### src/rtl/mem_arb_pkg.sv
// Shared types and constants for the single-port memory arbiter.
// RAM handshake encoding, arbiter FSM states, grant side and the error fill word.
package mem_arb_pkg;

  typedef enum logic [1:0] {
    FREE   = 2'd0,
    BUSY   = 2'd1,
    ACCESS = 2'd2,
    ERROR  = 2'd3
  } ramstate_t;

  typedef enum logic [1:0] {
    IDLE = 2'd0,
    IACC = 2'd1,
    DACC = 2'd2,
    DONE = 2'd3
  } arb_state_t;

  typedef enum logic {
    GRANT_I = 1'b0,
    GRANT_D = 1'b1
  } grant_t;

  localparam logic [31:0] ERR_WORD = 32'hBAD1BAD1;

endpackage

### src/rtl/mem_arbiter_if.sv
// Bundle of instruction, data and RAM-side signals around the arbiter.
// master: the arbiter itself; slave: the CPU request paths plus the RAM model.
interface mem_arbiter_if #(
  parameter int ADDR_W = 32,
  parameter int DATA_W = 32
);
  logic              iREN;
  logic [ADDR_W-1:0] iaddr;
  logic [DATA_W-1:0] iload;
  logic              ihit;
  logic              dREN;
  logic              dWEN;
  logic [ADDR_W-1:0] daddr;
  logic [DATA_W-1:0] dstore;
  logic [DATA_W-1:0] dload;
  logic              dhit;
  logic              ramREN;
  logic              ramWEN;
  logic [ADDR_W-1:0] ramaddr;
  logic [DATA_W-1:0] ramstore;
  logic [DATA_W-1:0] ramload;
  logic [1:0]        ramstate;
  logic              memerr;

  modport master (
    input  iREN, iaddr, dREN, dWEN, daddr, dstore, ramload, ramstate,
    output iload, ihit, dload, dhit, ramREN, ramWEN, ramaddr, ramstore, memerr
  );

  modport slave (
    output iREN, iaddr, dREN, dWEN, daddr, dstore, ramload, ramstate,
    input  iload, ihit, dload, dhit, ramREN, ramWEN, ramaddr, ramstore, memerr
  );
endinterface

### src/rtl/arb_watchdog.sv
// Access-duration counter; expired_o is high while the count equals TIMEOUT.
// Clear has priority over enable.
module arb_watchdog #(
  parameter int CNT_W   = 8,
  parameter int TIMEOUT = 200
) (
  input  logic clk,
  input  logic rst,
  input  logic clr_i,
  input  logic en_i,
  output logic expired_o
);
  logic [CNT_W-1:0] cnt_q, cnt_d;

  always_comb begin
    cnt_d = cnt_q;
    if (clr_i)     cnt_d = '0;
    else if (en_i) cnt_d = cnt_q + 1'b1;
  end

  always_ff @(posedge clk or posedge rst) begin
    if (rst) cnt_q <= '0;
    else     cnt_q <= cnt_d;
  end

  assign expired_o = (cnt_q == CNT_W'(TIMEOUT));
endmodule

### src/rtl/mem_arbiter.sv
// Arbitrates instruction fetch and data requests onto one RAM port, one access at a time.
// Ties alternate by last grant; a watchdog turns a stuck access into a sticky memerr.
module mem_arbiter
  import mem_arb_pkg::*;
#(
  parameter int ADDR_W  = 32,
  parameter int DATA_W  = 32,
  parameter int TIMEOUT = 200,
  parameter int CNT_W   = 8
) (
  input logic           CLK,
  input logic           RST,
  mem_arbiter_if.master bus
);
  arb_state_t        state_q;
  grant_t            last_q;
  logic              wr_q;
  logic              ramren_q, ramwen_q;
  logic [ADDR_W-1:0] ramaddr_q;
  logic [DATA_W-1:0] ramstore_q;
  logic [DATA_W-1:0] iload_q, dload_q;
  logic              ihit_q, dhit_q;
  logic              memerr_q;

  logic              d_req, pick_d, in_acc, wd_expired;
  logic              done_now, err_now;
  ramstate_t         ramst;
  logic [DATA_W-1:0] rd_word;

  assign d_req    = bus.dREN | bus.dWEN;
  // On a tie the D side wins only if I was granted last.
  assign pick_d   = d_req && (!bus.iREN || last_q == GRANT_I);
  assign in_acc   = (state_q == IACC) || (state_q == DACC);
  assign ramst    = ramstate_t'(bus.ramstate);
  assign err_now  = (ramst != ACCESS);
  assign done_now = (ramst == ACCESS) || (ramst == ERROR) || wd_expired;
  assign rd_word  = err_now ? DATA_W'(ERR_WORD) : bus.ramload;

  arb_watchdog #(.CNT_W(CNT_W), .TIMEOUT(TIMEOUT)) u_wd (
    .clk       (CLK),
    .rst       (RST),
    .clr_i     (state_q == DONE),
    .en_i      (in_acc),
    .expired_o (wd_expired)
  );

  always_ff @(posedge CLK or posedge RST) begin
    if (RST) begin
      state_q    <= IDLE;
      last_q     <= GRANT_I;
      wr_q       <= 1'b0;
      ramren_q   <= 1'b0;
      ramwen_q   <= 1'b0;
      ramaddr_q  <= '0;
      ramstore_q <= '0;
      iload_q    <= '0;
      dload_q    <= '0;
      ihit_q     <= 1'b0;
      dhit_q     <= 1'b0;
      memerr_q   <= 1'b0;
    end else begin
      ihit_q <= 1'b0;
      dhit_q <= 1'b0;
      case (state_q)
        IDLE: begin
          if (pick_d) begin
            last_q     <= GRANT_D;
            ramaddr_q  <= bus.daddr;
            ramstore_q <= bus.dstore;
            wr_q       <= bus.dWEN;
            ramren_q   <= !bus.dWEN;
            ramwen_q   <= bus.dWEN;
            state_q    <= DACC;
          end else if (bus.iREN) begin
            last_q    <= GRANT_I;
            ramaddr_q <= bus.iaddr;
            wr_q      <= 1'b0;
            ramren_q  <= 1'b1;
            ramwen_q  <= 1'b0;
            state_q   <= IACC;
          end
        end
        IACC, DACC: begin
          if (done_now) begin
            ramren_q <= 1'b0;
            ramwen_q <= 1'b0;
            state_q  <= DONE;
            if (err_now) memerr_q <= 1'b1;
            if (state_q == IACC) begin
              ihit_q  <= 1'b1;
              iload_q <= rd_word;
            end else begin
              dhit_q <= 1'b1;
              if (!wr_q) dload_q <= rd_word;
            end
          end
        end
        default: state_q <= IDLE;
      endcase
    end
  end

  assign bus.ramREN   = ramren_q;
  assign bus.ramWEN   = ramwen_q;
  assign bus.ramaddr  = ramaddr_q;
  assign bus.ramstore = ramstore_q;
  assign bus.iload    = iload_q;
  assign bus.dload    = dload_q;
  assign bus.ihit     = ihit_q;
  assign bus.dhit     = dhit_q;
  assign bus.memerr   = memerr_q;
endmodule

### src/flat_wrapper.sv
// flat-port wrapper written by rule: the top's interface ports become plain ports
module mem_arbiter_flat import mem_arb_pkg::*;
#(
  parameter int ADDR_W  = 32,
  parameter int DATA_W  = 32,
  parameter int TIMEOUT = 200,
  parameter int CNT_W   = 8
)
  (CLK, RST, bus_iREN, bus_iaddr, bus_dREN, bus_dWEN, bus_daddr, bus_dstore, bus_ramload, bus_ramstate, bus_iload, bus_ihit, bus_dload, bus_dhit, bus_ramREN, bus_ramWEN, bus_ramaddr, bus_ramstore, bus_memerr);
  mem_arbiter_if #(.ADDR_W(ADDR_W), .DATA_W(DATA_W)) bus_i ();
  input logic CLK;
  input logic RST;
  input wire logic [$bits(bus_i.iREN)-1:0] bus_iREN;
  input wire logic [$bits(bus_i.iaddr)-1:0] bus_iaddr;
  input wire logic [$bits(bus_i.dREN)-1:0] bus_dREN;
  input wire logic [$bits(bus_i.dWEN)-1:0] bus_dWEN;
  input wire logic [$bits(bus_i.daddr)-1:0] bus_daddr;
  input wire logic [$bits(bus_i.dstore)-1:0] bus_dstore;
  input wire logic [$bits(bus_i.ramload)-1:0] bus_ramload;
  input wire logic [$bits(bus_i.ramstate)-1:0] bus_ramstate;
  output wire logic [$bits(bus_i.iload)-1:0] bus_iload;
  output wire logic [$bits(bus_i.ihit)-1:0] bus_ihit;
  output wire logic [$bits(bus_i.dload)-1:0] bus_dload;
  output wire logic [$bits(bus_i.dhit)-1:0] bus_dhit;
  output wire logic [$bits(bus_i.ramREN)-1:0] bus_ramREN;
  output wire logic [$bits(bus_i.ramWEN)-1:0] bus_ramWEN;
  output wire logic [$bits(bus_i.ramaddr)-1:0] bus_ramaddr;
  output wire logic [$bits(bus_i.ramstore)-1:0] bus_ramstore;
  output wire logic [$bits(bus_i.memerr)-1:0] bus_memerr;
  assign bus_i.iREN = bus_iREN;
  assign bus_i.iaddr = bus_iaddr;
  assign bus_i.dREN = bus_dREN;
  assign bus_i.dWEN = bus_dWEN;
  assign bus_i.daddr = bus_daddr;
  assign bus_i.dstore = bus_dstore;
  assign bus_i.ramload = bus_ramload;
  assign bus_i.ramstate = bus_ramstate;
  assign bus_iload = bus_i.iload;
  assign bus_ihit = bus_i.ihit;
  assign bus_dload = bus_i.dload;
  assign bus_dhit = bus_i.dhit;
  assign bus_ramREN = bus_i.ramREN;
  assign bus_ramWEN = bus_i.ramWEN;
  assign bus_ramaddr = bus_i.ramaddr;
  assign bus_ramstore = bus_i.ramstore;
  assign bus_memerr = bus_i.memerr;
  mem_arbiter #(.ADDR_W(ADDR_W), .DATA_W(DATA_W), .TIMEOUT(TIMEOUT), .CNT_W(CNT_W)) u_core (.CLK(CLK), .RST(RST), .bus(bus_i));
endmodule
### config.mk
export PLATFORM = ihp-sg13g2
export DESIGN_NAME = mem_arbiter_flat
export DESIGN_NICKNAME = d
export VERILOG_FILES = /design/src/rtl/mem_arb_pkg.sv /design/src/rtl/mem_arbiter_if.sv /design/src/rtl/arb_watchdog.sv /design/src/rtl/mem_arbiter.sv /design/src/flat_wrapper.sv
export SDC_FILE = /design/constraint.sdc
export NUM_CORES = 1
export LEC_CHECK = 0
export BUFFER_PORTS_ARGS = -buffer_cell sg13g2_buf_2
export CORE_MARGIN = 25
export CORE_UTILIZATION = 45
export CTS_CLUSTER_DIAMETER = 120
export CTS_CLUSTER_SIZE = 6
export DETAILED_ROUTE_END_ITERATION = 8
export HOLD_SLACK_MARGIN = 0.08
export PLACE_DENSITY = 0.81
export SLEW_MARGIN = 20
export SYNTH_ARGS = -nofsm -noshare
export SYNTH_HDL_FRONTEND = slang
export SYNTH_HIERARCHICAL = 1
export SYNTH_SLANG_ARGS = --single-unit
### constraint.sdc
create_clock -name CLK -period 3 [get_ports CLK]
set_input_delay 0.3 -clock CLK [delete_from_list [all_inputs] [get_ports CLK]]
set_output_delay 0.3 -clock CLK [all_outputs]
set_load 0.005 [all_outputs]
==> results of run 1 <==
## routing by layer
layer	global-route usage	vias up	wire, um
Metal4	0.0002950	0	186
Metal1	-	2533	-
Metal3	0.1410	34	13280
Metal2	0.1924	2228	14130
Metal5	0	-	0
## registers in the layout (all words and copies together) (netlist names)
signal and flops:
u_core/bus.ramaddr 32, u_core/last_q 1, u_core/wr_q 1, u_core/bus.dhit 1
u_core/bus.ramREN 1, u_core/bus.iload 32, u_core/state_q 2, u_core/bus.dload 32
u_core/bus.ramstore 32, u_core/bus.ihit 1, u_core/bus.ramWEN 1, u_core/bus.memerr 1
u_core/u_wd/cnt_q 8
## synth_stat cells
library cell	number
nand2_1	84
buf_2	4
buf_4	12
inv_1	9
or3_1	5
nor2_2	1
nand2b_1	4
and2_1	2
nand4_1	2
o21ai_1	75
nor4_1	2
a21oi_1	4
xor2_1	3
dfrbpq_1	145
nor2b_1	1
xnor2_1	2
or2_1	1
nand2_2	2
nor3_1	1
buf_16	2
nor2b_2	3
nor2_1	27
buf_8	14
mux2_1	96
buf_1	1
nand3_1	3
## per-stage QoR
stage                     setup slack, ns  power [uW]
after global placement              1.370        6178
after CTS                           1.339        8539
after floorplan                    0.1530        5366
after detailed placement            1.290        6254
after global routing                1.148        8868
final                               1.330        8466
## worst max-delay path: cells and delay by family (launching register included)
family          cells  cell delay [ns]
compound gates      1             0.12
buf+inv             5             0.67
flops               1             0.20
simple gates        4             0.56
## cells in the final DEF (no fill, tap or decap)
cell type,n
buf_2,267
dfrbpq_1,145
mux2_1,96
nand2_1,84
o21ai_1,75
buf_1,60
buf_8,33
nor2_1,27
inv_1,24
buf_16,16
or3_1,5
nand2b_1,4
a21oi_1,4
nor2b_2,3
xor2_1,3
nand3_1,3
nand2_2,2
and2_1,2
nand4_1,2
xnor2_1,2
nor4_1,2
nor2b_1,1
nor3_1,1
nor2_2,1
or2_1,1
## report_power, final
group,switching (uW),internal (uW)
clock,673,1590
sequential,321,3920
combinational,882,1080
total,1880,6590
## cell families after synthesis
| group | Yosys count | synth area share |
|---|---|---|
| buffers and inverters | 42 | 0.06024 |
| flip-flops | 145 | 0.6223 |
| AO/OA/AOI/OAI | 79 | 0.06279 |
| XOR/XNOR | 5 | 0.006358 |
| multiplexers | 96 | 0.1526 |
| AND/OR/NAND/NOR | 138 | 0.09569 |
## final timing paths
| kind | startpoint | to | slack, ns | cells after the start |
|---|---|---|---|---|
| worst max-delay path | u_core/u_wd/cnt_q[3] | u_core/bus.dload[3] | 1.33 | 10 |
| worst min-delay path | bus_dstore[28] | u_core/bus.ramstore[28] | 0.13 | 2 |
| worst max register to register | u_core/u_wd/cnt_q[3] | u_core/bus.dload[3] | 1.33 | 10 |
| worst min register to register | u_core/bus.iload[12] | u_core/bus.iload[12] | 0.28 | 2 |
| max in group asynchronous | RST | u_core/bus.dload[0] | 1.92 | 5 |
| min in group asynchronous | RST | u_core/u_wd/cnt_q[6] | 0.32 | 2 |
## layout make-up
| cell class | instances | share of cell area |
|---|---|---|
| inverter | 9 | 0.003219 |
| clock inverter | 15 | 0.005365 |
| clock buffer | 49 | 0.09883 |
| timing repair buffer | 327 | 0.1878 |
| multi-input combinational | 318 | 0.2381 |
| sequential | 145 | 0.4667 |
==> results by group, run 1 <==
Status
  • Status: complete, but fails checks
  • Failing checks: max-fanout violations

Synthesis
  • Share of the synthesized area in the top cell type: 0.6223
  • Post-Syn Nets: between 600 and 700
  • Synth Register Bits: 145
  • Register area share after synthesis: 0.6223
  • Post-Synthesis Cells: between 500 and 600
  • Syn_area_per_cell: approximately 23 um2
  • Synth top area cells: dfrbpq_1, mux2_1, o21ai_1
  • Yosys warns: 5
  • Leading area contributor after synthesis: dfrbpq_1
  • Distinct cells, synth: 26
  • Mapped cell area: 11410 um2

Placement
  • DP Area: 13630 um2
  • Placed insts: 799
  • Final Wtd Congestion: 0.6007
  • Hpwl dp: ~22 mm
  • Port buffer count: 267

Clock network
  • Clock Tree Buf Depth: 3
  • CTS root buf: buf_8
  • Cts hold-fix bufs: 0
  • Clock-pin slew on the worst setup and hold paths: 0.03 ns
  • Clock Latency Late Sink: 0.37 ns
  • H-tree depth: 5
  • CTS Buf Count: 49
  • Post-CTS Repair Setup Buffers: 0
  • Resize count post-CTS: 0
  • Total clock sinks: around 150
  • TritonCTS clock tree: done

Floorplan
  • TAP cells: 0
  • Die H: 209.3 um
  • FP Rows: between 40 and 50
  • Core area: about 25000 um2
  • Initial Util: 0.4650
  • Die Span X: 209.3 um
  • Total die area: 43790 um2
  • I/O pin count: 268

Worst hold path
  • HP Class: input port to register

Timing
  • Final Hold Viols: 0
  • Min Tclk post-route: 1.670 ns
  • Slew HR: 0.8979
  • Final hold slack: 0.1255 ns
  • Fin. max-slew vios: 0
  • Max-fanout violation count: 1
  • # setup viols final: 0
  • Least-Margin Pin Slew: 0.2561 ns
  • Clock skew: 0.003799 ns
  • Crit share post-route: 0.5566
  • Setup_tns: 0 ns
  • FMAX: about 600 MHz
  • Unrepaired setup endpoints after global routing: false

Global routing
  • GRT Residual Overflow: 0
  • Vias in the first global route: roughly 5300
  • Initial antenna violation count: 0
  • GR Util All Layers: 0.08218
  • Largest net degree at the start of global routing: 17
  • First-pass GRT wire length: 40.33 mm

Drt
  • # DRC: 0
  • WL/cell: 31.97 um
  • Final ANT Viol Nets: 0
  • Vias per inst: 5.556
  • Total routed wirelength: approximately 28 mm
  • Detailed-route via count: 4795
  • First-pass DRT Iterations: 6
  • Initial drt markers: between 200 and 250

Pwr
  • Pwr dens: 556.3 nW/um2
  • Peak supply drop: 6.787 mV
  • Static Leak: a little over 0.7 uW

Setup path
  • Type of origin of the critical path: register
  • Crit path DAT: 1.90 ns
  • Setup crit end kind: register
  • Worst Path Required: 3.23 ns
  • Critical path's most frequent cell: buf_1
  • Critical path, cell by cell: inv_1, nor4_1, and2_1, nor2_1, or3_1, buf_1, buf_1, buf_1, buf_1, o21ai_1
  • CP Max Fanout: 8
  • CP max-delay cell: dfrbpq_1
  • Setup Crit Path Kind: register to register
  • Crit path largest cell delay: 0.20 ns

Finish
  • Final cell count without fillers: roughly 860
  • Layout filler cell count: about 1200
  • Cell area after layout: ~15000 um2
  • Reg area: 7103 um2
  • Ant. Diodes: 0
  • Final Util: 0.6200
  • Share of cells above drive strength 1: 0.3731
  • Area of the multi-input gates: 3623 um2
  • Layout net count: 985
  • Layout area overhead: 33.33%

Flow run
  • Maxcap violations: 0
Note: power is estimated with default switching activity, not from simulation.
==> inputs of run 2 (changes only) <==
--- a/config.mk
+++ b/config.mk
@@ -5,6 +5,7 @@
 export SDC_FILE = /design/constraint.sdc
 export NUM_CORES = 1
 export LEC_CHECK = 0
+export ABC_AREA = 1
 export BUFFER_PORTS_ARGS = -buffer_cell sg13g2_buf_2
 export CORE_MARGIN = 25
 export CORE_UTILIZATION = 45
@@ -12,7 +13,7 @@
 export CTS_CLUSTER_SIZE = 6
 export DETAILED_ROUTE_END_ITERATION = 8
 export HOLD_SLACK_MARGIN = 0.08
-export PLACE_DENSITY = 0.81
+export PLACE_DENSITY = 0.77
 export SLEW_MARGIN = 20
 export SYNTH_ARGS = -nofsm -noshare
 export SYNTH_HDL_FRONTEND = slang
==> constraint.sdc (replaced) <==
create_clock -name CLK -period 1.7 [get_ports CLK]
set_input_delay 0.17 -clock CLK [delete_from_list [all_inputs] [get_ports CLK]]
set_output_delay 0.17 -clock CLK [all_outputs]
set_load 0.005 [all_outputs]
==> run 2 against run 1 <==
  * The flow still finishes with violations (max-fanout violations)
  * Via count is 44% higher
  * Critical path depth is 2 lower
  * Critical endpoint is now u_core/bus.ramaddr[1]
  * Flip-flop and latch count stayed put
  * Largest power group unchanged
  * Setup slack worse by 1.2 ns
  * Die area is 7.3% higher
  * Sequential power is 75% higher
  * Total power is 83% higher
  * Combinational power is 110% higher
==> results by group, run 2 <==
Status
  • Status: complete, but fails checks
  • Failing checks: max-fanout violations

Synthesis
  • Distinct cells, synth: 27
  • Main flop type after synthesis: dfrbpq_1
  • Mapped cell area: 12520 um2
  • Post-synthesis xor/xnor area fraction: 0.001160
  • Post-Synthesis Cells: 778
  • Syn_area_per_cell: 16.09 um2
  • Synth top area cells: dfrbpq_1, nand2_1, nand3_1
  • Post-synth top cells: nand2_1, dfrbpq_1, inv_1, nand3_1, o21ai_1
  • Compound-Gate Fraction of Synth Area: 0.05407
  • Yosys warns: 5
  • Largest family of logic cells by synthesized area: simple AND/OR/NAND/NOR gates
  • Register area share after synthesis: 0.5675
  • Post-Syn Nets: 913
  • Mux contribution to synthesized area: 0
  • Most common cell in the netlist: nand2_1
  • Leading area contributor after synthesis: dfrbpq_1
  • Synth Register Bits: 145
  • Share of the synthesized area in the top cell type: 0.5675
  • Simple-gate share of the synthesized area: 0.2850

Setup path
  • R2R setup slack: ~0.13 ns
  • Setup crit end kind: register
  • Worst Path Required: a little under 2 ns
  • Crit path DAT: roughly 1.8 ns
  • Type of origin of the critical path: register
  • Setup Crit Path Kind: register to register
  • Worst reg2reg endpoint: u_core/bus.ramaddr[1]
  • RR Startpoint: u_core/state_q[1]
  • CP Max Fanout: 7
  • Depth of the most critical reg-to-reg path: 8

Placement
  • Final Wtd Congestion: about 0.57
  • Hpwl dp: 24.37 mm
  • DP Area: 15080 um2
  • Port buffer count: between 200 and 300
  • Setup WS pre-CTS: 0.2300 ns

Drt
  • Total routed wirelength: approximately 35 mm
  • # DRC: 0
  • Initial drt markers: 449
  • Vias per inst: 5.444
  • Detailed-route via count: 6908
  • First-pass DRT Iterations: 5
  • Final ANT Viol Nets: 0
  • WL/cell: approximately 27 um

Finish
  • Reg area: 7103 um2
  • Layout area overhead: 47.91%
  • Commonest non-fill, non-tap cell in the layout: buf_2
  • Layout net count: 1391
  • Commonest cells after routing, fill and taps aside: buf_2, nand2_1, dfrbpq_1
  • Layout filler cell count: 1186
  • Area of the multi-input gates: 4258 um2
  • Ant. Diodes: 0
  • Cell area after layout: 18510 um2
  • Share of cells above drive strength 1: 0.3223

Clock network
  • H-tree depth: 5
  • CTS root buf: buf_8
  • TritonCTS clock tree: done
  • Clock-pin slew on the worst setup and hold paths: 0.02 ns
  • Total clock sinks: roughly 150
  • CTS Buf Count: 49
  • Clock Latency Late Sink: approximately 0.37 ns
  • Clock Tree Buf Depth: 3

Global routing
  • Initial antenna violation count: 0
  • Largest net degree at the start of global routing: 17
  • Vias in the first global route: 6940
  • First-pass GRT wire length: 51.26 mm
  • GRT Residual Overflow: 0
  • GR Util All Layers: 0.09578

Timing
  • Final Hold Viols: 0
  • # setup viols final: 0
  • FMAX: 639.0 MHz
  • Post-route setup slack: about 0.13 ns
  • Crit share post-route: 0.9206
  • Slew HR: 0.8654
  • Unrepaired setup endpoints after global routing: false
  • Setup_tns: 0 ns
  • Fin. max-slew vios: 0
  • Least-Margin Pin Slew: 0.3375 ns
  • Min Tclk post-route: 1.565 ns
  • Clock skew: 0.004931 ns
  • Max-fanout violation count: 1

Floorplan
  • Total die area: around 47000 um2
  • FP Rows: 43
  • Initial Util: 0.4637
  • Die Span X: 216.8 um
  • TAP cells: 0
  • Core area: roughly 27000 um2
  • I/O pin count: 268
  • Die H: roughly 220 um

Worst hold path
  • HP Class: input port to register
  • Hold Crit Depth: 4
  • Worst hold endpoint: u_core/state_q[0]
  • Min-delay src: bus_ramstate[1]

Pwr
  • Clock network power share: 0.259
  • Combinational Power Share: 0.263
  • Int Power: 11640 uW
  • Sw Ratio: 0.2502
  • Peak supply drop: 9.297 mV
  • Sw Pwr: a little under 4000 uW
  • Seq pwr share: 0.478
  • Pwr dens: 838.6 nW/um2
  • Static Leak: 0.7139 uW

Flow run
  • Maxcap violations: 0
-- run 2: critical path, cell delays in order (launching register included) --
cell	delay (ns)
dfrbpq_1	0.27
nor2_2	0.12
inv_1	0.06
a21oi_2	0.14
buf_2	0.15
buf_1	0.16
nand3_1	0.12
dlygate4sd3_1	0.40
nand2_1	0.03
-- run 2: power groups by stage --
| stage | registers, uW | logic [uW] | clock network, uW |
|---|---|---|---|
| floorplan | 7330 | 2010 | 0 |
| global placement | 7400 | 3620 | 0 |
| detailed placement | 7420 | 3720 | 0 |
| CTS | 7410 | 4020 | 4070 |
| global route | 7530 | 4530 | 4240 |
| finish | 7420 | 4080 | 4030 |
-- run 2: through the flow --
stage / utilization / total power [uW] / cells / hold slack (ns)
finish: 0.6858 / 15530 / 1269 / 0.08667
global route: 0.6858 / 16290 / 1269 / 0.08008
CTS: 0.6852 / 15500 / 1267 / 0.08025
detailed placement: 0.5587 / 11140 / 1091 / 0.2781
global placement: 0.5587 / 11020 / 1091 / 0.2724
floorplan: - / 9344 / 778 / 0.2670
-- run 2: layer usage --
metal,GRT usage,routed length [um],vias up
Metal4,0.005705,1393,2
Metal3,0.1522,15480,234
Metal1,-,-,3489
Metal2,0.2343,17750,3183
Metal5,0,20,-
-- run 2: cell families after synthesis --
| kind of cell | count (synthesis) |
|---|---|
| AO/OA/AOI/OAI | 74 |
| XOR/XNOR | 1 |
| buffers and inverters | 149 |
| flip-flops | 145 |
| AND/OR/NAND/NOR | 409 |
-- run 2: what timing repair did --
action,in CTS,in global routing
resized for setup,0,2
hold buffers,112,0
setup buffers,0,2
endpoints found under the setup margin,0,14
hold endpoints to repair,112,0
-- run 2: layout make-up --
class / count / share of cell area
clock buffers: 49 / 0.08124
clock inverters: 15 / 0.004410
inverters: 103 / 0.03107
multi-input cells: 484 / 0.2300
flip-flops and latches: 145 / 0.3837
repair buffers: 473 / 0.2696
-- run 2: worst max path at each step --
stage / from / endpoint / depth (start not counted)
finish: u_core/state_q[1] / u_core/bus.ramaddr[1] / 8
global route: u_core/state_q[1] / u_core/bus.ramaddr[24] / 8
CTS: u_core/state_q[1] / u_core/bus.ramaddr[8] / 8
detailed placement: u_core/u_wd/cnt_q[4] / u_core/bus.iload[8] / 9
global placement: u_core/u_wd/cnt_q[0] / u_core/bus.iload[27] / 9
floorplan: RST / u_core/bus.dhit / 1
==> inputs of run 3 (changes only) <==
--- a/config.mk
+++ b/config.mk
@@ -5,7 +5,6 @@
 export SDC_FILE = /design/constraint.sdc
 export NUM_CORES = 1
 export LEC_CHECK = 0
-export ABC_AREA = 1
 export BUFFER_PORTS_ARGS = -buffer_cell sg13g2_buf_2
 export CORE_MARGIN = 25
 export CORE_UTILIZATION = 45
@@ -13,7 +12,7 @@
 export CTS_CLUSTER_SIZE = 6
 export DETAILED_ROUTE_END_ITERATION = 8
 export HOLD_SLACK_MARGIN = 0.08
-export PLACE_DENSITY = 0.77
+export PLACE_DENSITY = 0.78
 export SLEW_MARGIN = 20
 export SYNTH_ARGS = -nofsm -noshare
 export SYNTH_HDL_FRONTEND = slang
==> run 3 against run 2 <==
  * Global-route usage decreased by 0.16 points
  * Setup slack got worse by 0.13 ns
  * Largest power group unchanged
  * Highest routed layer unchanged
  * Worst hold slack gained 0.011 ns
  * Count of clock-buffer cells in the layout unchanged
  * The flow still finishes with violations (max-fanout violations)
==> results by group, run 3 (synthesis results as in run 1) <==
Finish
  • Ant. Diodes: 0
  • Commonest cells after routing, fill and taps aside: buf_2, dfrbpq_1, dlygate4sd3_1
  • Area of the multi-input gates: ~3600 um2
  • Commonest non-fill, non-tap cell in the layout: buf_2
  • Layout area overhead: 49.21%
  • Final cell count without fillers: 976
  • Final Util: 0.6938
  • Layout filler cell count: ~990
  • Reg area: 7103 um2
  • Share of cells above drive strength 1: 0.3381
  • Layout net count: 1098
  • Cell area after layout: 17030 um2

Clock network
  • CTS root buf: buf_8
  • H-tree depth: 5
  • Clock Latency Late Sink: between 0.3 and 0.4 ns
  • TritonCTS clock tree: done
  • Clock Tree Buf Depth: 3
  • Clock-pin slew on the worst setup and hold paths: approximately 0.030 ns
  • Total clock sinks: 145
  • CTS Buf Count: 49

Drt
  • First-pass DRT Iterations: 5
  • # DRC: 0
  • Initial drt markers: 438
  • Vias per inst: 5.756
  • WL/cell: 33.98 um
  • Detailed-route via count: 5618
  • Total routed wirelength: 33.16 mm
  • Final ANT Viol Nets: 0

Timing
  • FMAX: 588.4 MHz
  • Final Hold Viols: 0
  • Setup_tns: 0 ns
  • Clock skew: 0.01832 ns
  • Max-fanout violation count: 1
  • Least-Margin Pin Slew: 0.3412 ns
  • Slew HR: 0.8639
  • Crit share post-route: 0.9998
  • Min Tclk post-route: ~1.7 ns
  • # setup viols final: 0
  • Fin. max-slew vios: 0

Setup path
  • Crit path DAT: 1.96 ns
  • Depth of the most critical reg-to-reg path: 6
  • CP Launch Point: bus_dWEN
  • CP Max Fanout: 8
  • R2R setup slack: 0.02 ns
  • Last element of the critical path: u_core/bus.ramaddr[10]
  • Worst reg2reg endpoint: u_core/bus.ramaddr[10]
  • Type of origin of the critical path: input port
  • RR Startpoint: u_core/last_q
  • Setup Crit Path Kind: input port to register
  • Setup crit end kind: register
  • Worst Path Required: 1.96 ns

Worst hold path
  • HP Class: input port to register

Global routing
  • GR Util All Layers: 0.09422
  • Largest net degree at the start of global routing: 17
  • Vias in the first global route: roughly 5700
  • GRT Residual Overflow: 0
  • Initial antenna violation count: 0
  • First-pass GRT wire length: 46.19 mm

Floorplan
  • Initial Util: 0.4650
  • TAP cells: 0
  • FP Rows: between 40 and 50
  • Core area: about 25000 um2
  • Die Span X: 209.3 um
  • I/O pin count: between 200 and 300
  • Total die area: 43790 um2
  • Die H: 209.3 um

Placement
  • Port buffer count: 267
  • Hpwl dp: 22.47 mm
  • Final Wtd Congestion: roughly 0.61
  • DP Area: 13730 um2
  • Placed insts: about 800

Status
  • Status: complete, but fails checks
  • Failing checks: max-fanout violations

Pwr
  • Pwr dens: around 900 nW/um2
  • Design Power: 15390 uW
  • Peak supply drop: 8.133 mV
  • Static Leak: 0.6566 uW

Flow run
  • Maxcap violations: 0
==> run 3: cell count changes in the layout (fill, tap and decap cells not counted), sizes merged, moves of 7 or more <==
cell / previous run / this run
nand2: 234 / 86
mux2: 0 / 96
inv: 118 / 24
nand3: 72 / 3
nand2b: 65 / 4
buf: 410 / 384
o21ai: 57 / 75
a21oi: 17 / 4
dlygate4sd3: 112 / 105
==> run 3: cell type report <==
class / instances / share of cell area
Sequential cell: 145 / 0.4171
Timing Repair Buffer: 440 / 0.2741
Multi-Input combinational cell: 318 / 0.2127
Clock buffer: 49 / 0.08831
Clock inverter: 15 / 0.004794
Inverter: 9 / 0.002983
==> run 3: what timing repair did <==
item | CTS | global route
resized for setup | 0 | 0
hold buffers | 97 | 8
setup buffers | 0 | 0
endpoints found under the hold margin | 114 | 4
==> run 3: metrics by stage <==
step	setup WS, ns	hold WS (ns)
2_1_floorplan	0.1263	0.2670
3_3_place_gp	0.3883	0.2704
3_5_place_dp	0.3377	0.2748
4_1_cts	0.1676	0.08004
5_1_grt	-0.04106	0.1009
6_report	0.0003710	0.09737
==> run 3: worst min-delay path by stage <==
stage | start | end | cells after the start
6_report | bus_daddr[3] | u_core/bus.ramaddr[3] | 3
5_1_grt | bus_iaddr[1] | u_core/bus.ramaddr[1] | 3
4_1_cts | bus_iaddr[14] | u_core/bus.ramaddr[14] | 3
3_5_place_dp | u_core/bus.memerr | u_core/bus.memerr | 2
3_3_place_gp | u_core/bus.dload[8] | u_core/bus.dload[8] | 2
2_1_floorplan | u_core/bus.memerr | u_core/bus.memerr | 2
==> run 3: critical path, cell delays in order <==
cell and delay, ns:
dlygate4sd3_1 0.36, buf_2 0.10, nor2_1 0.05, nor2b_2 0.19, buf_1 0.31, mux2_1 0.26, dlygate4sd3_1 0.41, mux2_1 0.11
==> run 3: layer usage <==
metal	vias to the layer above	wire [um]	GRT usage
Metal2	2675	17050	0.2315
Metal5	-	29	0
Metal4	5	1508	0.004424
Metal3	166	14570	0.1499
Metal1	2772	-	-
==> run 3: power by group <==
group	switching [uW]	internal [uW]
Combinational	1720	2120
Sequential	609	6910
Clock	1220	2810
Total	3550	11800
